==> src/rtl/if_id_skid_pkg.sv <==
// rtl/if_id_skid_pkg.sv - shared pipeline defaults, NOP encoding and main-entry source select
package if_id_skid_pkg;

  localparam int DEF_LANES   = 2;
  localparam int DEF_PC_W    = 32;
  localparam int DEF_INSTR_W = 32;
  localparam int DEF_CNT_W   = 16;

  // Inactive lanes present an all-zero PC and instruction (NOP).
  localparam logic NOP_BIT = 1'b0;

  typedef enum logic [1:0] {
    MAIN_HOLD,
    MAIN_FROM_IN,
    MAIN_FROM_SKID,
    MAIN_CLEAR
  } main_sel_e;

endpackage

==> src/rtl/if_id_skid_if.sv <==
// rtl/if_id_skid_if.sv - IF->ID bundle handshake bundle with driver (master) and stage (slave) views
interface if_id_skid_if
  import if_id_skid_pkg::*;
#(
  parameter int LANES   = DEF_LANES,
  parameter int PC_W    = DEF_PC_W,
  parameter int INSTR_W = DEF_INSTR_W,
  parameter int CNT_W   = DEF_CNT_W
);

  logic                       flush;
  logic [LANES-1:0]           in_valid;
  logic [LANES*PC_W-1:0]      in_pc;
  logic [LANES*INSTR_W-1:0]   in_instr;
  logic                       in_ready;
  logic [LANES-1:0]           out_valid;
  logic [LANES*PC_W-1:0]      out_pc;
  logic [LANES*INSTR_W-1:0]   out_instr;
  logic                       out_ready;
  logic [CNT_W-1:0]           stall_cnt;

  modport master (
    output flush, in_valid, in_pc, in_instr, out_ready,
    input  in_ready, out_valid, out_pc, out_instr, stall_cnt
  );

  modport slave (
    input  flush, in_valid, in_pc, in_instr, out_ready,
    output in_ready, out_valid, out_pc, out_instr, stall_cnt
  );

endinterface

==> src/rtl/bundle_entry.sv <==
// rtl/bundle_entry.sv - one fetch-bundle register (mask + PCs + instructions) with load/clear
module bundle_entry
  import if_id_skid_pkg::*;
#(
  parameter int LANES   = DEF_LANES,
  parameter int PC_W    = DEF_PC_W,
  parameter int INSTR_W = DEF_INSTR_W
) (
  input  logic                     clk,
  input  logic                     reset_n,
  input  logic                     load,
  input  logic                     clear,
  input  logic [LANES-1:0]         d_mask,
  input  logic [LANES*PC_W-1:0]    d_pc,
  input  logic [LANES*INSTR_W-1:0] d_instr,
  output logic [LANES-1:0]         q_mask,
  output logic [LANES*PC_W-1:0]    q_pc,
  output logic [LANES*INSTR_W-1:0] q_instr
);

  logic [LANES*PC_W-1:0]    pc_m;
  logic [LANES*INSTR_W-1:0] instr_m;

  // Squash payload of masked-off lanes at load so the outputs need no gating.
  always_comb begin
    pc_m    = {(LANES*PC_W){NOP_BIT}};
    instr_m = {(LANES*INSTR_W){NOP_BIT}};
    for (int i = 0; i < LANES; i++) begin
      if (d_mask[i]) begin
        pc_m[i*PC_W +: PC_W]          = d_pc[i*PC_W +: PC_W];
        instr_m[i*INSTR_W +: INSTR_W] = d_instr[i*INSTR_W +: INSTR_W];
      end
    end
  end

  always_ff @(posedge clk or negedge reset_n) begin
    if (!reset_n) begin
      q_mask  <= '0;
      q_pc    <= '0;
      q_instr <= '0;
    end else if (clear) begin
      q_mask  <= '0;
      q_pc    <= '0;
      q_instr <= '0;
    end else if (load) begin
      q_mask  <= d_mask;
      q_pc    <= pc_m;
      q_instr <= instr_m;
    end
  end

endmodule

==> src/rtl/if_id_skid.sv <==
// rtl/if_id_skid.sv - IF/ID pipeline register with one skid entry, flush and stall counter
module if_id_skid
  import if_id_skid_pkg::*;
#(
  parameter int LANES   = DEF_LANES,
  parameter int PC_W    = DEF_PC_W,
  parameter int INSTR_W = DEF_INSTR_W,
  parameter int CNT_W   = DEF_CNT_W
) (
  input  logic         clk,
  input  logic         reset_n,
  if_id_skid_if.slave  bus
);

  logic [LANES-1:0]         main_mask, skid_mask, main_d_mask;
  logic [LANES*PC_W-1:0]    main_pc, skid_pc, main_d_pc;
  logic [LANES*INSTR_W-1:0] main_instr, skid_instr, main_d_instr;
  logic                     main_load, main_clear, skid_load, skid_clear;
  logic                     main_full, skid_full, skid_full_next;
  logic                     accept, release_b, in_ready_q;
  logic [CNT_W-1:0]         stall_q;
  main_sel_e                main_sel;

  assign main_full = |main_mask;
  assign skid_full = |skid_mask;
  assign accept    = (|bus.in_valid) && in_ready_q && !bus.flush;
  assign release_b = main_full && bus.out_ready;

  // in_ready_q is only set when the skid is empty, so an accept never meets a full skid.
  always_comb begin
    main_sel       = MAIN_HOLD;
    skid_load      = 1'b0;
    skid_clear     = 1'b0;
    skid_full_next = skid_full;
    if (bus.flush) begin
      main_sel       = MAIN_CLEAR;
      skid_clear     = 1'b1;
      skid_full_next = 1'b0;
    end else if (release_b && skid_full) begin
      main_sel       = MAIN_FROM_SKID;
      skid_clear     = 1'b1;
      skid_full_next = 1'b0;
    end else if (accept && (!main_full || release_b)) begin
      main_sel       = MAIN_FROM_IN;
    end else if (accept) begin
      skid_load      = 1'b1;
      skid_full_next = 1'b1;
    end else if (release_b) begin
      main_sel       = MAIN_CLEAR;
    end
  end

  always_comb begin
    main_load    = (main_sel == MAIN_FROM_IN) || (main_sel == MAIN_FROM_SKID);
    main_clear   = (main_sel == MAIN_CLEAR);
    main_d_mask  = bus.in_valid;
    main_d_pc    = bus.in_pc;
    main_d_instr = bus.in_instr;
    if (main_sel == MAIN_FROM_SKID) begin
      main_d_mask  = skid_mask;
      main_d_pc    = skid_pc;
      main_d_instr = skid_instr;
    end
  end

  bundle_entry #(.LANES(LANES), .PC_W(PC_W), .INSTR_W(INSTR_W)) u_main (
    .clk     (clk),
    .reset_n (reset_n),
    .load    (main_load),
    .clear   (main_clear),
    .d_mask  (main_d_mask),
    .d_pc    (main_d_pc),
    .d_instr (main_d_instr),
    .q_mask  (main_mask),
    .q_pc    (main_pc),
    .q_instr (main_instr)
  );

  bundle_entry #(.LANES(LANES), .PC_W(PC_W), .INSTR_W(INSTR_W)) u_skid (
    .clk     (clk),
    .reset_n (reset_n),
    .load    (skid_load),
    .clear   (skid_clear),
    .d_mask  (bus.in_valid),
    .d_pc    (bus.in_pc),
    .d_instr (bus.in_instr),
    .q_mask  (skid_mask),
    .q_pc    (skid_pc),
    .q_instr (skid_instr)
  );

  always_ff @(posedge clk or negedge reset_n) begin
    if (!reset_n) begin
      in_ready_q <= 1'b1;
    end else begin
      in_ready_q <= !skid_full_next;
    end
  end

  // Stall cycles are counted even during flush; only reset clears the count.
  always_ff @(posedge clk or negedge reset_n) begin
    if (!reset_n) begin
      stall_q <= '0;
    end else if (main_full && !bus.out_ready && (stall_q != {CNT_W{1'b1}})) begin
      stall_q <= stall_q + {{(CNT_W-1){1'b0}}, 1'b1};
    end
  end

  assign bus.in_ready  = in_ready_q;
  assign bus.out_valid = main_mask;
  assign bus.out_pc    = main_pc;
  assign bus.out_instr = main_instr;
  assign bus.stall_cnt = stall_q;

endmodule

==> src/flat_wrapper.sv <==
// flat-port wrapper written by rule: the top's interface ports become plain ports
module if_id_skid_flat import if_id_skid_pkg::*;
#(
  parameter int LANES   = DEF_LANES,
  parameter int PC_W    = DEF_PC_W,
  parameter int INSTR_W = DEF_INSTR_W,
  parameter int CNT_W   = DEF_CNT_W
)
  (clk, reset_n, bus_flush, bus_in_valid, bus_in_pc, bus_in_instr, bus_out_ready, bus_in_ready, bus_out_valid, bus_out_pc, bus_out_instr, bus_stall_cnt);
  if_id_skid_if #(.LANES(LANES), .PC_W(PC_W), .INSTR_W(INSTR_W), .CNT_W(CNT_W)) bus_i ();
  input  logic clk;
  input  logic reset_n;
  input wire logic [$bits(bus_i.flush)-1:0] bus_flush;
  input wire logic [$bits(bus_i.in_valid)-1:0] bus_in_valid;
  input wire logic [$bits(bus_i.in_pc)-1:0] bus_in_pc;
  input wire logic [$bits(bus_i.in_instr)-1:0] bus_in_instr;
  input wire logic [$bits(bus_i.out_ready)-1:0] bus_out_ready;
  output wire logic [$bits(bus_i.in_ready)-1:0] bus_in_ready;
  output wire logic [$bits(bus_i.out_valid)-1:0] bus_out_valid;
  output wire logic [$bits(bus_i.out_pc)-1:0] bus_out_pc;
  output wire logic [$bits(bus_i.out_instr)-1:0] bus_out_instr;
  output wire logic [$bits(bus_i.stall_cnt)-1:0] bus_stall_cnt;
  assign bus_i.flush = bus_flush;
  assign bus_i.in_valid = bus_in_valid;
  assign bus_i.in_pc = bus_in_pc;
  assign bus_i.in_instr = bus_in_instr;
  assign bus_i.out_ready = bus_out_ready;
  assign bus_in_ready = bus_i.in_ready;
  assign bus_out_valid = bus_i.out_valid;
  assign bus_out_pc = bus_i.out_pc;
  assign bus_out_instr = bus_i.out_instr;
  assign bus_stall_cnt = bus_i.stall_cnt;
  if_id_skid #(.LANES(LANES), .PC_W(PC_W), .INSTR_W(INSTR_W), .CNT_W(CNT_W)) u_core (.clk(clk), .reset_n(reset_n), .bus(bus_i));
endmodule
==> config.mk <==
export PLATFORM = ihp-sg13g2
export DESIGN_NAME = if_id_skid_flat
export DESIGN_NICKNAME = d
export VERILOG_FILES = /design/src/rtl/if_id_skid_pkg.sv /design/src/rtl/if_id_skid_if.sv /design/src/rtl/bundle_entry.sv /design/src/rtl/if_id_skid.sv /design/src/flat_wrapper.sv
export SDC_FILE = /design/constraint.sdc
export NUM_CORES = 1
export LEC_CHECK = 0
export BUFFER_PORTS_ARGS = -buffer_cell sg13g2_buf_2
export CORE_MARGIN = 25
export CORE_UTILIZATION = 30
export CTS_CLUSTER_DIAMETER = 200
export CTS_CLUSTER_SIZE = 5
export DETAILED_ROUTE_END_ITERATION = 16
export SETUP_SLACK_MARGIN = 0.2
export SLEW_MARGIN = 25
export SYNTH_ARGS = -nofsm -noshare
export SYNTH_HDL_FRONTEND = slang
export SYNTH_SLANG_ARGS = --single-unit
==> constraint.sdc <==
create_clock -name clk -period 1.3 [get_ports clk]
set_clock_uncertainty 0.2 [all_clocks]
set_input_delay 0 -clock clk [delete_from_list [all_inputs] [get_ports clk]]
set_output_delay 0 -clock clk [all_outputs]
set_load 0.01 [all_outputs]
## Word-level counts from Yosys, hierarchy flattened

Index checks and enable logic that the tools add are counted.
W data, S select, Z words.

| operators by class | value |
|---|---|
| $add $sub $neg | 1 |
| eq/ne operators | 4 |
| mux-type cells | 38 |
| reductions and logical operators | 18 |

Operators with widths:

| operator | count |
|---|---|
| $mux W64 | 10 |
| $mux W32 | 8 |
| $mux W2 | 10 |
| $add A16 B1 Y16 const B | 1 |
| $ne A16 B16 Y1 const B | 1 |
| $mux W1 | 10 |
| $logic_and A1 B1 Y1 | 7 |
| $reduce_or A2 Y1 | 3 |
| $eq A2 B2 Y1 const B | 2 |
| $logic_not A1 Y1 | 4 |
| $reduce_bool A2 Y1 | 2 |
| $eq A2 B1 Y1 const B | 1 |
| $logic_or A1 B1 Y1 | 2 |

| word-level totals | value |
|---|---|
| register bits after elaboration | 277 |
| input bits | 134 |

## Depth between registers and ports, before layout

Gate-level depths: netlist of the first run.

| logic depth | value |
|---|---|
| depth after elaboration | 12 |
| mapped depth | 9 |
| depth with buffers taken out | 4 |

## By module

From an unflattened synthesis of the first run, not the netlist that was laid out.

| second synthesis, totals | value |
|---|---|
| cell total of the unflattened synthesis | 1,400 |
| area, all modules | 26,089.2 µm² |

Modules (own cells, without submodules):

| module | instances | cells each | area an instance (µm²) | sequential area each (µm²) |
|---|---|---|---|---|
| bundle_entry | 2 | 578 | 10,893.7 | 6,368.5 |
| if_id_skid | 1 | 244 | 4,301.9 | 832.8 |

## Least setup slack after synthesis of the first run

Ideal clock, no wire load.

| path | value |
|---|---|
| kind | flip-flop to flip-flop |
| start point | reg u_core.stall_q[4], in the netlist u_core.bus.stall_cnt[4] |
| end point | reg u_core.stall_q[14], in the netlist u_core.bus.stall_cnt[14] |
| arrival | 1,001 ps |
| slack | -20 ps |
| cell stages (with the launch flop) | 7 |
| clock period less this slack | 1,320 ps |
| cell sequence | dfrbpq_1 -> and3_2 -> buf_8 -> and4_1 -> buf_2 -> nand4_1 -> mux2_1 |

| between the ends | value |
|---|---|
| cells in the longest elaborated chain, start to end | 2 |
| elaborated cells on any way between the ends | 3 |
| those cells by class | add/sub: 1; eq/ne: 1; reduce/logical: 1 |

RTL lines:

| element | RTL line | text |
|---|---|---|
| start, declared | if_id_skid.sv:21 | `logic [CNT_W-1:0] stall_q;` |
| start signal, assigned | if_id_skid.sv:105 | `stall_q <= stall_q + {{(CNT_W-1){1'b0}}, 1'b1};` |
| parallel branches: the longest is 2 deep, another holds $add A16 B1 Y16 | n/a |  |

Several ways; the timed one is not identified.
A chain may end at the register's enable or synchronous reset.

## Final worst setup path of the first run

| path | value |
|---|---|
| start point | reg u_core.u_main.q_mask[0] |
| end point | reg u_core.u_main.q_instr[35] |

| between the ends | value |
|---|---|
| cells in the longest elaborated chain, start to end | 12 |
| elaborated cells on any way between the ends | 21 |
| those cells by class | eq/ne: 3; mux: 10; reduce/logical: 8 |

RTL lines:

| element | RTL line | text |
|---|---|---|
| start, declared | bundle_entry.sv:16 | `output logic [LANES-1:0] q_mask,` |
| start signal, assigned | bundle_entry.sv:46 | `q_mask <= d_mask;` |
| $reduce_or A2 Y1 * | if_id_skid.sv:24 | `assign main_full = \|main_mask;` |
| $logic_and A1 B1 Y1 or $logic_not A1 Y1 (tied branches) | if_id_skid.sv:27, if_id_skid.sv:43 |  |
| $mux W2 or $logic_or A1 B1 Y1 (tied branches) | if_id_skid.sv:48, if_id_skid.sv:43 |  |
| $mux W2 or $logic_and A1 B1 Y1 (tied branches) | if_id_skid.sv:45, if_id_skid.sv:43 |  |
| $mux W2 | if_id_skid.sv:43 | `end else if (accept && (!main_full \|\| release_b)) begin` |
| $mux W2 * | if_id_skid.sv:39 | `end else if (release_b && skid_full) begin` |
| $mux W2 * | if_id_skid.sv:35 | `if (bus.flush) begin` |
| $eq A2 B2 Y1 | if_id_skid.sv:54, if_id_skid.sv:59 |  |
| $mux W64 or $mux W2 (tied branches) | if_id_skid.sv:59 | `if (main_sel == MAIN_FROM_SKID) begin` |
| $mux W32 | bundle_entry.sv:29 | `if (d_mask[i]) begin` |
| $mux W64 | bundle_entry.sv:45 | `end else if (load) begin` |
| $mux W64 | bundle_entry.sv:41 | `end else if (clear) begin` |
| end signal, assigned | bundle_entry.sv:48 | `q_instr <= instr_m;` |
| end, declared | bundle_entry.sv:18 | `output logic [LANES*INSTR_W-1:0] q_instr` |

Every way passes the cells marked *; elsewhere a longest branch is shown, timed or not. The select of a mux whose other input is x is not followed.

==> results.py, run 1 <==
metrics = {
    "sta": {
        "rsz0062_at_grt": "yes",
        "relSlewSlack": 0.898,
        "fin_crit_sh": 1.10,
        "drv_slew": 0,
        "setup_viol": 257,
        "report.final.hold_viol_count": 0,
        "max_freq_mhz": 698,
        "tightest_slew_ns": 0.255,
        "period_needed_ns": 1.43,
        "timing.final.ws_setup_ns": -0.132,
        "drv_fanout": 0,
    },
    "logic_synthesis": {
        "yosysMostFrequentCell": "dfrbpq_1",
        "ys_warn_count": 1,
        "syn_area_per_cell_sq_um": 17.2,
        "ys_ff_latch": 277,
        "syn-num-nets": 1534,
        "synth_area_sq_um": 24100,
        "synthTopCellsByArea": "dfrbpq_1, o21ai_1, nor4_1, a21oi_1, nand3_1",
        "seq_area_frac_synth": 0.562,
        "synthesis.instances": 1400,
        "synth_cell_types": 29,
        "yosysTopAreaCellShare": 0.562,
        "synth_ff_type": "dfrbpq_1",
        "synth_area_leader_cell": "dfrbpq_1",
        "ys_top_cells_by_count": "dfrbpq_1, o21ai_1, a21oi_1, inv_1, nand3_1",
    },
    "clock_tree": {
        "cts_made_buffers": 65,
        "cts.clk_slew.worst_paths_ns": 0.02,
        "cts.path.max_buffers": 3,
        "cts_tree": "built",
        "cts_max_level": 3,
        "clock-sinks": 277,
        "clk_latency_ns": 0.28,
        "root_buffer": "buf_16",
    },
    "routing": {
        "drtIter0Drc": 654,
        "wl_metal4_um": 1990,
        "wl_um": 66800,
        "vias_per_cell": 6.14,
        "drc_errors": 0,
        "routedWlPerCell_um": 31.9,
        "metal2_length_um": 36300,
        "firstDrtPassIters": 5,
        "routed.top_layer": "Metal4",
        "ant_nets": 0,
        "vias": 12900,
        "dr_wl_metal3_um": 28500,
    },
    "power": {
        "ir_worst_vdd_mv": 13.9,
        "leakagePower_nw": 3050,
        "power_mw": 27.5,
        "p_per_area_nw_per_um2": 761,
    },
    "die": {
        "num_tap_cells": 0,
        "rows": 74,
        "dieWidth_um": 334,
        "coreArea_sq_um": 79200,
        "die-area_sq_um": 111000,
        "start_util": 0.305,
        "die_h_um": 334,
        "io_pins": 281,
    },
    "setup_path": {
        "cp-start-kind": "flop",
        "rrSetupSlack_ns": -0.13,
        "r2r_end": "u_core.u_main.q_instr[35]",
        "r2r_cells": 8,
        "path_class": "flop to flop",
        "end_kind": "flop",
        "crit_path_max_fanout": 8,
        "worstPathRequired_ns": 1.23,
        "worstPathArrival_ns": 1.36,
        "reg2reg_from": "u_core.u_main.q_mask[0]",
    },
    "hold_path": {
        "whs_path_depth": 4,
        "min_to": "u_core.u_skid.q_pc[52]",
        "worstHoldStart": "bus_in_pc[52]",
        "hold_class": "primary input to flop",
    },
    "placement": {
        "port_buffers": 280,
        "hpwl_um": 50400,
        "dp_cells": 1858,
        "gp_congestion": 0.551,
    },
    "final_layout": {
        "finalNetCount": 2220,
        "area_delta_synth_final_pct": 49.9,
        "stdcell_count": 2096,
        "diodes": 0,
        "drive_gt1_frac": 0.304,
    },
    "grt": {
        "grt_max_degree": 9,
        "overflow": 0,
        "grt_pass1_vias": 13300,
        "grt_pass1_wl_um": 98400,
        "antenna_found_initial": 1,
        "track_usage": 0.0757,
    },
    "flow_run": {
        "maxCapViolations": 0,
    },
    "outcome": {
        "violations": "setup timing",
        "status": "finished, violations left",
    },
}
registers in the layout, indices dropped and copies added, names as in the netlist:
name and flops:
u_core.u_skid.q_mask 2, u_core.u_main.q_pc 64, u_core.bus.in_ready 1, u_core.u_main.q_mask 2, u_core.u_main.q_instr 64, u_core.bus.stall_cnt 16
u_core.u_skid.q_instr 64, u_core.u_skid.q_pc 64
power by group:
group / switching (mW) / total (mW) / internal, mW
combinational: 2.06 / 4.24 / 2.18
sequential: 0.261 / 12.8 / 12.5
clock: 3.10 / 10.5 / 7.39
cells by family after synthesis:
logic type / share of synthesized area
buffers and inverters: 0.114
AO/OA/AOI/OAI: 0.152
flip-flops: 0.562
AND/OR/NAND/NOR: 0.165
multiplexers: 0.00308
XOR/XNOR: 0.00361
layout by cell type, fill, tap and decap left out, drive strengths merged:
cell type    netlist  final
nor3               4      4
nand4              7      7
dlygate4sd3        0    137
nor2               8      8
inv              135    135
and3               4      4
xnor2              4      4
a21o               3      3
buf              143    702
o21ai            263    263
a22oi              2      2
nand3            132    132
mux2               4      4
xor2               2      2
a21oi            135    135
and4               6      6
dfrbpq           277    277
or2                1      1
nor4             129    129
nor2b              3      3
or3                3      3
nand2            131    131
and2               4      4
final cells by class:
class | instances | area [sq um]
Inverter | 135 | 735
Sequential cell | 277 | 13600
Multi-Input combinational cell | 845 | 8340
Clock buffer | 77 | 3050
Timing Repair Buffer | 762 | 10500
Fill cell | 4448 | 43000
worst max path at each step:
stage | to | from | cells after the start | slack [ns]
6_report | u_core.u_main.q_instr[35] | u_core.u_main.q_mask[0] | 8 | -0.13
3_3_place_gp | u_core.u_skid.q_pc[17] | u_core.u_main.q_mask[1] | 8 | -0.19
5_1_grt | u_core.u_skid.q_pc[1] | u_core.u_main.q_mask[0] | 8 | -0.20
4_1_cts | u_core.u_main.q_instr[37] | u_core.u_main.q_mask[0] | 8 | -0.12
3_5_place_dp | u_core.u_main.q_pc[24] | u_core.u_main.q_mask[1] | 9 | -0.26
2_1_floorplan | u_core.bus.stall_cnt[14] | u_core.bus.stall_cnt[5] | 6 | 0.04
routing by layer:
layer,vias up,GRT usage
Metal4,0,0.000570
Metal3,332,0.116
Metal1,6497,-
Metal5,-,0
Metal2,6036,0.194
stage by stage:
stage               setup WS [ns]   util  hold slack [ns]  instance area [sq um]  TNS, ns
floorplan                  0.0432      -           -0.105                  24900        0
global route               -0.201  0.457           0.0123                  36200   -37.34
CTS                        -0.122  0.446          0.00323                  35300   -17.89
global placement           -0.193  0.366          -0.0271                  29000   -30.23
detailed placement         -0.264  0.367          -0.0254                  29100   -34.56
finish                     -0.132  0.457           0.0688                  36200   -15.90
critical path, cell delays in order (launching register included):
cell      delay [ns]
dfrbpq_2        0.18
o21ai_1         0.14
buf_8           0.12
nor2b_2         0.13
buf_2           0.13
buf_8           0.10
buf_8           0.08
nand3_1         0.13
o21ai_1         0.08
timing repair:
item | 4_1_cts | 5_1_grt
hold endpoints to repair | 313 | 0
hold buffers | 137 | 0
setup buffers | 16 | 8
gates resized for setup | 81 | 81
endpoints found under the setup margin | 276 | 285
pin swaps | 29 | 52
Power figures use the tool's default switching activity.
==> run 2, diff against run 1 <==
--- a/config.mk
+++ b/config.mk
@@ -12,7 +12,8 @@
 export CTS_CLUSTER_SIZE = 5
 export DETAILED_ROUTE_END_ITERATION = 16
 export SETUP_SLACK_MARGIN = 0.2
-export SLEW_MARGIN = 25
+export SKIP_LAST_GASP = 1
+export SLEW_MARGIN = 20
 export SYNTH_ARGS = -nofsm -noshare
 export SYNTH_HDL_FRONTEND = slang
 export SYNTH_SLANG_ARGS = --single-unit
==> results.py, run 2 (same netlist as run 1, synthesis figures left out) <==
metrics = {
    "sta": {
        "drv_fanout": 0,
        "setup_viol": 257,
        "rsz0062_at_grt": "yes",
        "report.final.hold_viol_count": 0,
        "max_freq_mhz": 690,
        "drv_slew": 0,
        "fin_crit_sh": 1.11,
        "timing.final.ws_setup_ns": -0.148,
        "period_needed_ns": 1.45,
        "relSlewSlack": 0.907,
        "tightest_slew_ns": 0.232,
        "hold_ws_ns": 0.0641,
    },
    "final_layout": {
        "finalNetCount": 2233,
        "register_area_sq_um": 13600,
        "area_delta_synth_final_pct": 51.0,
        "most-common-layout-cells": "buf_2, dfrbpq_1, o21ai_1",
        "final_util": 0.460,
        "drive_gt1_frac": 0.310,
        "stdcell_count": 2109,
        "diodes": 0,
        "multiInputGateArea_sq_um": 8330,
        "nFillCells": 4441,
        "final_common_cell": "buf_2",
    },
    "clock_tree": {
        "cts_made_buffers": 65,
        "clock-sinks": 277,
        "cts_max_level": 3,
        "cts.clk_slew.worst_paths_ns": 0.02,
        "cts.path.max_buffers": 3,
        "root_buffer": "buf_16",
        "cts_tree": "built",
        "clk_latency_ns": 0.28,
    },
    "setup_path": {
        "worstPathArrival_ns": 1.39,
        "end_kind": "flop",
        "r2r_cells": 9,
        "cp_cell_sequence": "o21ai_1 -> buf_8 -> nor2b_2 -> buf_8 -> buf_8 -> buf_16 -> buf_8 -> nand3_1 -> o21ai_1",
        "crit_path_max_fanout": 8,
        "path_common_cell": "buf_8",
        "path_buf_inv": 5,
        "cp_top_family": "buffers and inverters",
        "path_class": "flop to flop",
        "cp_slowest_cell": "dfrbpq_2",
        "reg2reg_from": "u_core.u_main.q_mask[0]",
        "r2r_end": "u_core.u_main.q_pc[22]",
        "cp-start-kind": "flop",
        "worstPathRequired_ns": 1.24,
        "cpPeakStageDelay_ns": 0.18,
        "rrSetupSlack_ns": -0.15,
    },
    "grt": {
        "grt_use_metal3": 0.116,
        "grt_pass1_vias": 13300,
        "grt_pass1_wl_um": 98200,
        "track_usage": 0.0755,
        "top_usage_layer": "Metal2",
        "use_metal4": 0.000570,
        "antenna_found_initial": 1,
        "use_metal2": 0.193,
        "overflow": 0,
        "grt_max_degree": 9,
    },
    "routing": {
        "drtIter0Drc": 614,
        "wl_um": 67100,
        "routedWlPerCell_um": 31.8,
        "ant_nets": 0,
        "vias_per_cell": 6.15,
        "firstDrtPassIters": 4,
        "vias": 13000,
        "drc_errors": 0,
    },
    "power": {
        "p_sw_frac": 0.198,
        "pwr-share-seq": 0.463,
        "p_int_mw": 22.2,
        "pwr-share-comb": 0.157,
        "leakagePower_nw": 3040,
        "power_mw": 27.7,
        "p_per_area_nw_per_um2": 759,
        "p_clk_frac": 0.380,
        "switching_power_mw": 5.47,
        "ir_worst_vdd_mv": 13.3,
    },
    "die": {
        "dieWidth_um": 334,
        "start_util": 0.305,
        "coreArea_sq_um": 79200,
        "rows": 74,
        "die-area_sq_um": 111000,
        "num_tap_cells": 0,
        "io_pins": 281,
        "die_h_um": 334,
    },
    "hold_path": {
        "hold_class": "primary input to flop",
        "whs_path_depth": 5,
        "min_to": "u_core.u_main.q_mask[0]",
        "worstHoldStart": "bus_in_valid[0]",
    },
    "placement": {
        "port_buffers": 280,
        "dp_cells": 1858,
        "gp_congestion": 0.551,
        "hpwl_um": 50400,
    },
    "outcome": {
        "violations": "setup timing",
        "status": "finished, violations left",
    },
    "flow_run": {
        "maxCapViolations": 0,
    },
}
[run 2: layout make-up]
type	count	share of cell area
clock buffer	77	0.0837
inverter	135	0.0202
multi-input combinational	845	0.228
sequential	277	0.373
timing repair buffer	775	0.295
[run 2: power groups by stage]
stage,sequential (mW),combinational [mW],clock (mW)
final,12.8,4.35,10.5
after global routing,12.8,4.65,11.0
after CTS,12.8,3.98,10.6
after detailed placement,12.9,3.44,0
after global placement,12.9,3.38,0
after floorplan,12.9,1.72,0
[run 2: worst max path at each step]
| stage | depth (start not counted) | endpoint | slack, ns | startpoint |
|---|---|---|---|---|
| 3_3_place_gp | 8 | u_core.u_skid.q_pc[17] | -0.19 | u_core.u_main.q_mask[1] |
| 2_1_floorplan | 6 | u_core.bus.stall_cnt[14] | 0.04 | u_core.bus.stall_cnt[5] |
| 6_report | 9 | u_core.u_main.q_pc[22] | -0.15 | u_core.u_main.q_mask[0] |
| 4_1_cts | 8 | u_core.u_main.q_instr[37] | -0.12 | u_core.u_main.q_mask[0] |
| 5_1_grt | 11 | u_core.u_skid.q_mask[0] | -0.22 | u_core.u_main.q_mask[1] |
| 3_5_place_dp | 9 | u_core.u_main.q_pc[24] | -0.26 | u_core.u_main.q_mask[1] |
[run 2: worst register-to-register path: cells and delay by family, from the launching register on]
kind | cells | stage delay [ns]
AOI/OAI and AO/OA | 2 | 0.21
buffers and inverters | 5 | 0.46
DFF | 1 | 0.18
and+or+nand+nor | 2 | 0.26
[run 2: metrics by stage]
stage / worst slack [ns] / area, sq um / setup TNS (ns)
final: -0.148 / 36500 / -17.16
after global routing: -0.221 / 36500 / -37.99
after CTS: -0.123 / 35100 / -18.73
after detailed placement: -0.264 / 29100 / -34.56
after global placement: -0.193 / 29000 / -30.23
after floorplan: 0.0432 / 24900 / 0
[run 2: timing repair]
item / in CTS / in global routing
hold endpoints to repair: 313 / 0
pin swaps: 17 / 79
hold buffers: 137 / 0
gates resized for setup: 56 / 124
setup buffers: 16 / 21
setup endpoints to repair: 276 / 285
[run 2: per-layer routing]
| layer | vias up | routed length, um |
|---|---|---|
| Metal5 | - | 0 |
| Metal3 | 338 | 28500 |
| Metal4 | 0 | 2070 |
| Metal1 | 6523 | - |
| Metal2 | 6101 | 36600 |
==> run 3, diff against run 2 <==
--- a/config.mk
+++ b/config.mk
@@ -8,6 +8,7 @@
 export BUFFER_PORTS_ARGS = -buffer_cell sg13g2_buf_2
 export CORE_MARGIN = 25
 export CORE_UTILIZATION = 30
+export CTS_BUF_LIST = sg13g2_buf_4
 export CTS_CLUSTER_DIAMETER = 200
 export CTS_CLUSTER_SIZE = 5
 export DETAILED_ROUTE_END_ITERATION = 16
==> constraint.sdc (replaced) <==
create_clock -name clk -period 1.3 [get_ports clk]
set_clock_uncertainty 0.2 [all_clocks]
set_input_delay 0 -clock clk [delete_from_list [all_inputs] [get_ports clk]]
set_output_delay 0 -clock clk [all_outputs]
set_load 0.02 [all_outputs]
==> results.py, run 3 (same netlist as run 1, synthesis figures left out) <==
metrics = {
    "power": {
        "leakagePower_nw": 2970,
        "pwr-share-seq": 0.574,
        "p_sw_frac": 0.224,
        "switching_power_mw": 4.97,
        "p_int_mw": 17.2,
        "p_per_area_nw_per_um2": 582,
        "ir_worst_vdd_mv": 5.44,
        "p_clk_frac": 0.185,
        "pwr-share-comb": 0.241,
    },
    "hold_path": {
        "worstHoldStart": "bus_out_ready",
        "min_to": "u_core.bus.stall_cnt[15]",
        "whs_path_depth": 4,
        "hold_class": "primary input to flop",
    },
    "placement": {
        "dpl_cell_area_sq_um": 28900,
        "hpwl_um": 50800,
        "gp_congestion": 0.561,
        "dp_slack_ns": -0.234,
        "port_buffers": 280,
    },
    "final_layout": {
        "drive_gt1_frac": 0.334,
        "final_util": 0.481,
        "final_common_cell": "buf_2",
        "finalNetCount": 2379,
        "nFillCells": 4291,
        "area_delta_synth_final_pct": 57.8,
        "final_area_sq_um": 38100,
        "most-common-layout-cells": "buf_2, dlygate4sd3_1, o21ai_1",
        "diodes": 0,
    },
    "grt": {
        "grt_pass1_wl_um": 105000,
        "grt_pass1_vias": 14100,
        "grt_max_degree": 9,
        "track_usage": 0.0806,
        "antenna_found_initial": 0,
        "overflow": 0,
    },
    "clock_tree": {
        "cts_max_level": 3,
        "cts_made_buffers": 65,
        "clk_latency_ns": 0.45,
        "cts.path.max_buffers": 3,
        "clock-sinks": 277,
        "cts_tree": "built",
        "root_buffer": "buf_4",
        "cts.clk_slew.worst_paths_ns": 0.04,
    },
    "setup_path": {
        "cp_slowest_cell": "dfrbpq_2",
        "worstPathArrival_ns": 1.60,
        "path_class": "flop to flop",
        "path_buf_inv": 6,
        "crit_path_max_fanout": 8,
        "worstPathRequired_ns": 1.40,
        "cp_cell_sequence": "o21ai_1 -> buf_8 -> buf_1 -> nor3_2 -> a22oi_1 -> buf_2 -> buf_8 -> buf_1 -> buf_8 -> o21ai_1",
        "cpPeakStageDelay_ns": 0.20,
        "cp-start-kind": "flop",
        "reg2reg_from": "u_core.u_main.q_mask[0]",
        "r2r_cells": 10,
        "path_common_cell": "buf_8",
        "r2r_end": "u_core.u_main.q_pc[37]",
        "cp_top_family": "buffers and inverters",
        "end_kind": "flop",
        "rrSetupSlack_ns": -0.20,
    },
    "routing": {
        "wl_um": 73600,
        "vias": 14100,
        "drc_errors": 0,
        "routedWlPerCell_um": 32.6,
        "vias_per_cell": 6.24,
        "drtIter0Drc": 1036,
        "ant_nets": 0,
        "firstDrtPassIters": 5,
    },
    "die": {
        "die_h_um": 334,
        "rows": 74,
        "start_util": 0.305,
        "coreArea_sq_um": 79200,
        "num_tap_cells": 0,
        "dieWidth_um": 334,
        "die-area_sq_um": 111000,
        "io_pins": 281,
    },
    "sta": {
        "drv_slew": 0,
        "fin_crit_sh": 1.15,
        "drv_fanout": 0,
        "period_needed_ns": 1.50,
        "tightest_slew_ns": 0.262,
        "timing.final.ws_setup_ns": -0.197,
        "rsz0062_at_grt": "yes",
        "hold_ws_ns": -0.273,
        "setup_viol": 245,
        "max_freq_mhz": 668,
        "relSlewSlack": 0.896,
        "report.final.hold_viol_count": 49,
    },
    "outcome": {
        "status": "finished, violations left",
        "violations": "hold timing, setup timing",
    },
    "flow_run": {
        "maxCapViolations": 0,
    },
}
==> run 3: worst max path at each step <==
stage	start	end	cells after the start
after global placement	u_core.u_main.q_mask[1]	u_core.u_main.q_instr[2]	7
after global routing	u_core.u_main.q_mask[0]	u_core.u_main.q_pc[11]	8
after detailed placement	u_core.u_main.q_mask[1]	u_core.u_main.q_instr[4]	7
after floorplan	u_core.bus.stall_cnt[5]	u_core.bus.stall_cnt[14]	6
after CTS	u_core.u_main.q_mask[1]	u_core.u_skid.q_instr[5]	8
final	u_core.u_main.q_mask[0]	u_core.u_main.q_pc[37]	10
==> run 3: cell type report <==
class,instances,area [sq um],share of cell area
inverter,135,740,0.0194
clock inverter,16,92.5,0.00243
timing repair buffer,921,13900,0.366
sequential,277,13600,0.357
multi-input combinational,845,8770,0.230
clock buffer,65,943,0.0248
==> run 3: through the flow <==
stage          setup TNS [ns]  std cells  total power, mW
6_report               -25.53       2259             22.2
5_1_grt                -43.01       2259             23.0
4_1_cts                -15.32       2237             21.4
3_5_place_dp           -26.48       1867             16.5
3_3_place_gp           -21.17       1866             16.4
2_1_floorplan        -0.00596       1400             14.8
==> run 3: what timing repair did <==
| action | CTS | global route |
|---|---|---|
| setup endpoints to repair | 278 | 291 |
| hold buffers | 270 | 1 |
| setup buffers | 19 | 21 |
| gates resized for setup | 186 | 161 |
| hold endpoints to repair | 395 | 87 |
| pin swaps | 99 | 100 |
==> run 3: tightest hold or removal path: stages <==
cell and delay, ns:
buf_2 0.10, nor3_2 0.07, nand4_1 0.07, o21ai_1 0.06
==> run 3: layer usage <==
layer,GRT usage,vias to the layer above,wire length (um)
Metal4,0.00449,8,3860
Metal2,0.209,6721,39600
Metal5,0,-,32
Metal1,-,6813,-
Metal3,0.118,548,30100
==> run 3: power groups by stage <==
stage / Clock (mW) / Sequential [mW] / Combinational, mW
after CTS: 4.09 / 12.7 / 4.60
after global placement: 0 / 12.8 / 3.55
after floorplan: 0 / 13.1 / 1.72
after detailed placement: 0 / 12.9 / 3.60
final: 4.11 / 12.7 / 5.35
after global routing: 4.56 / 12.8 / 5.65
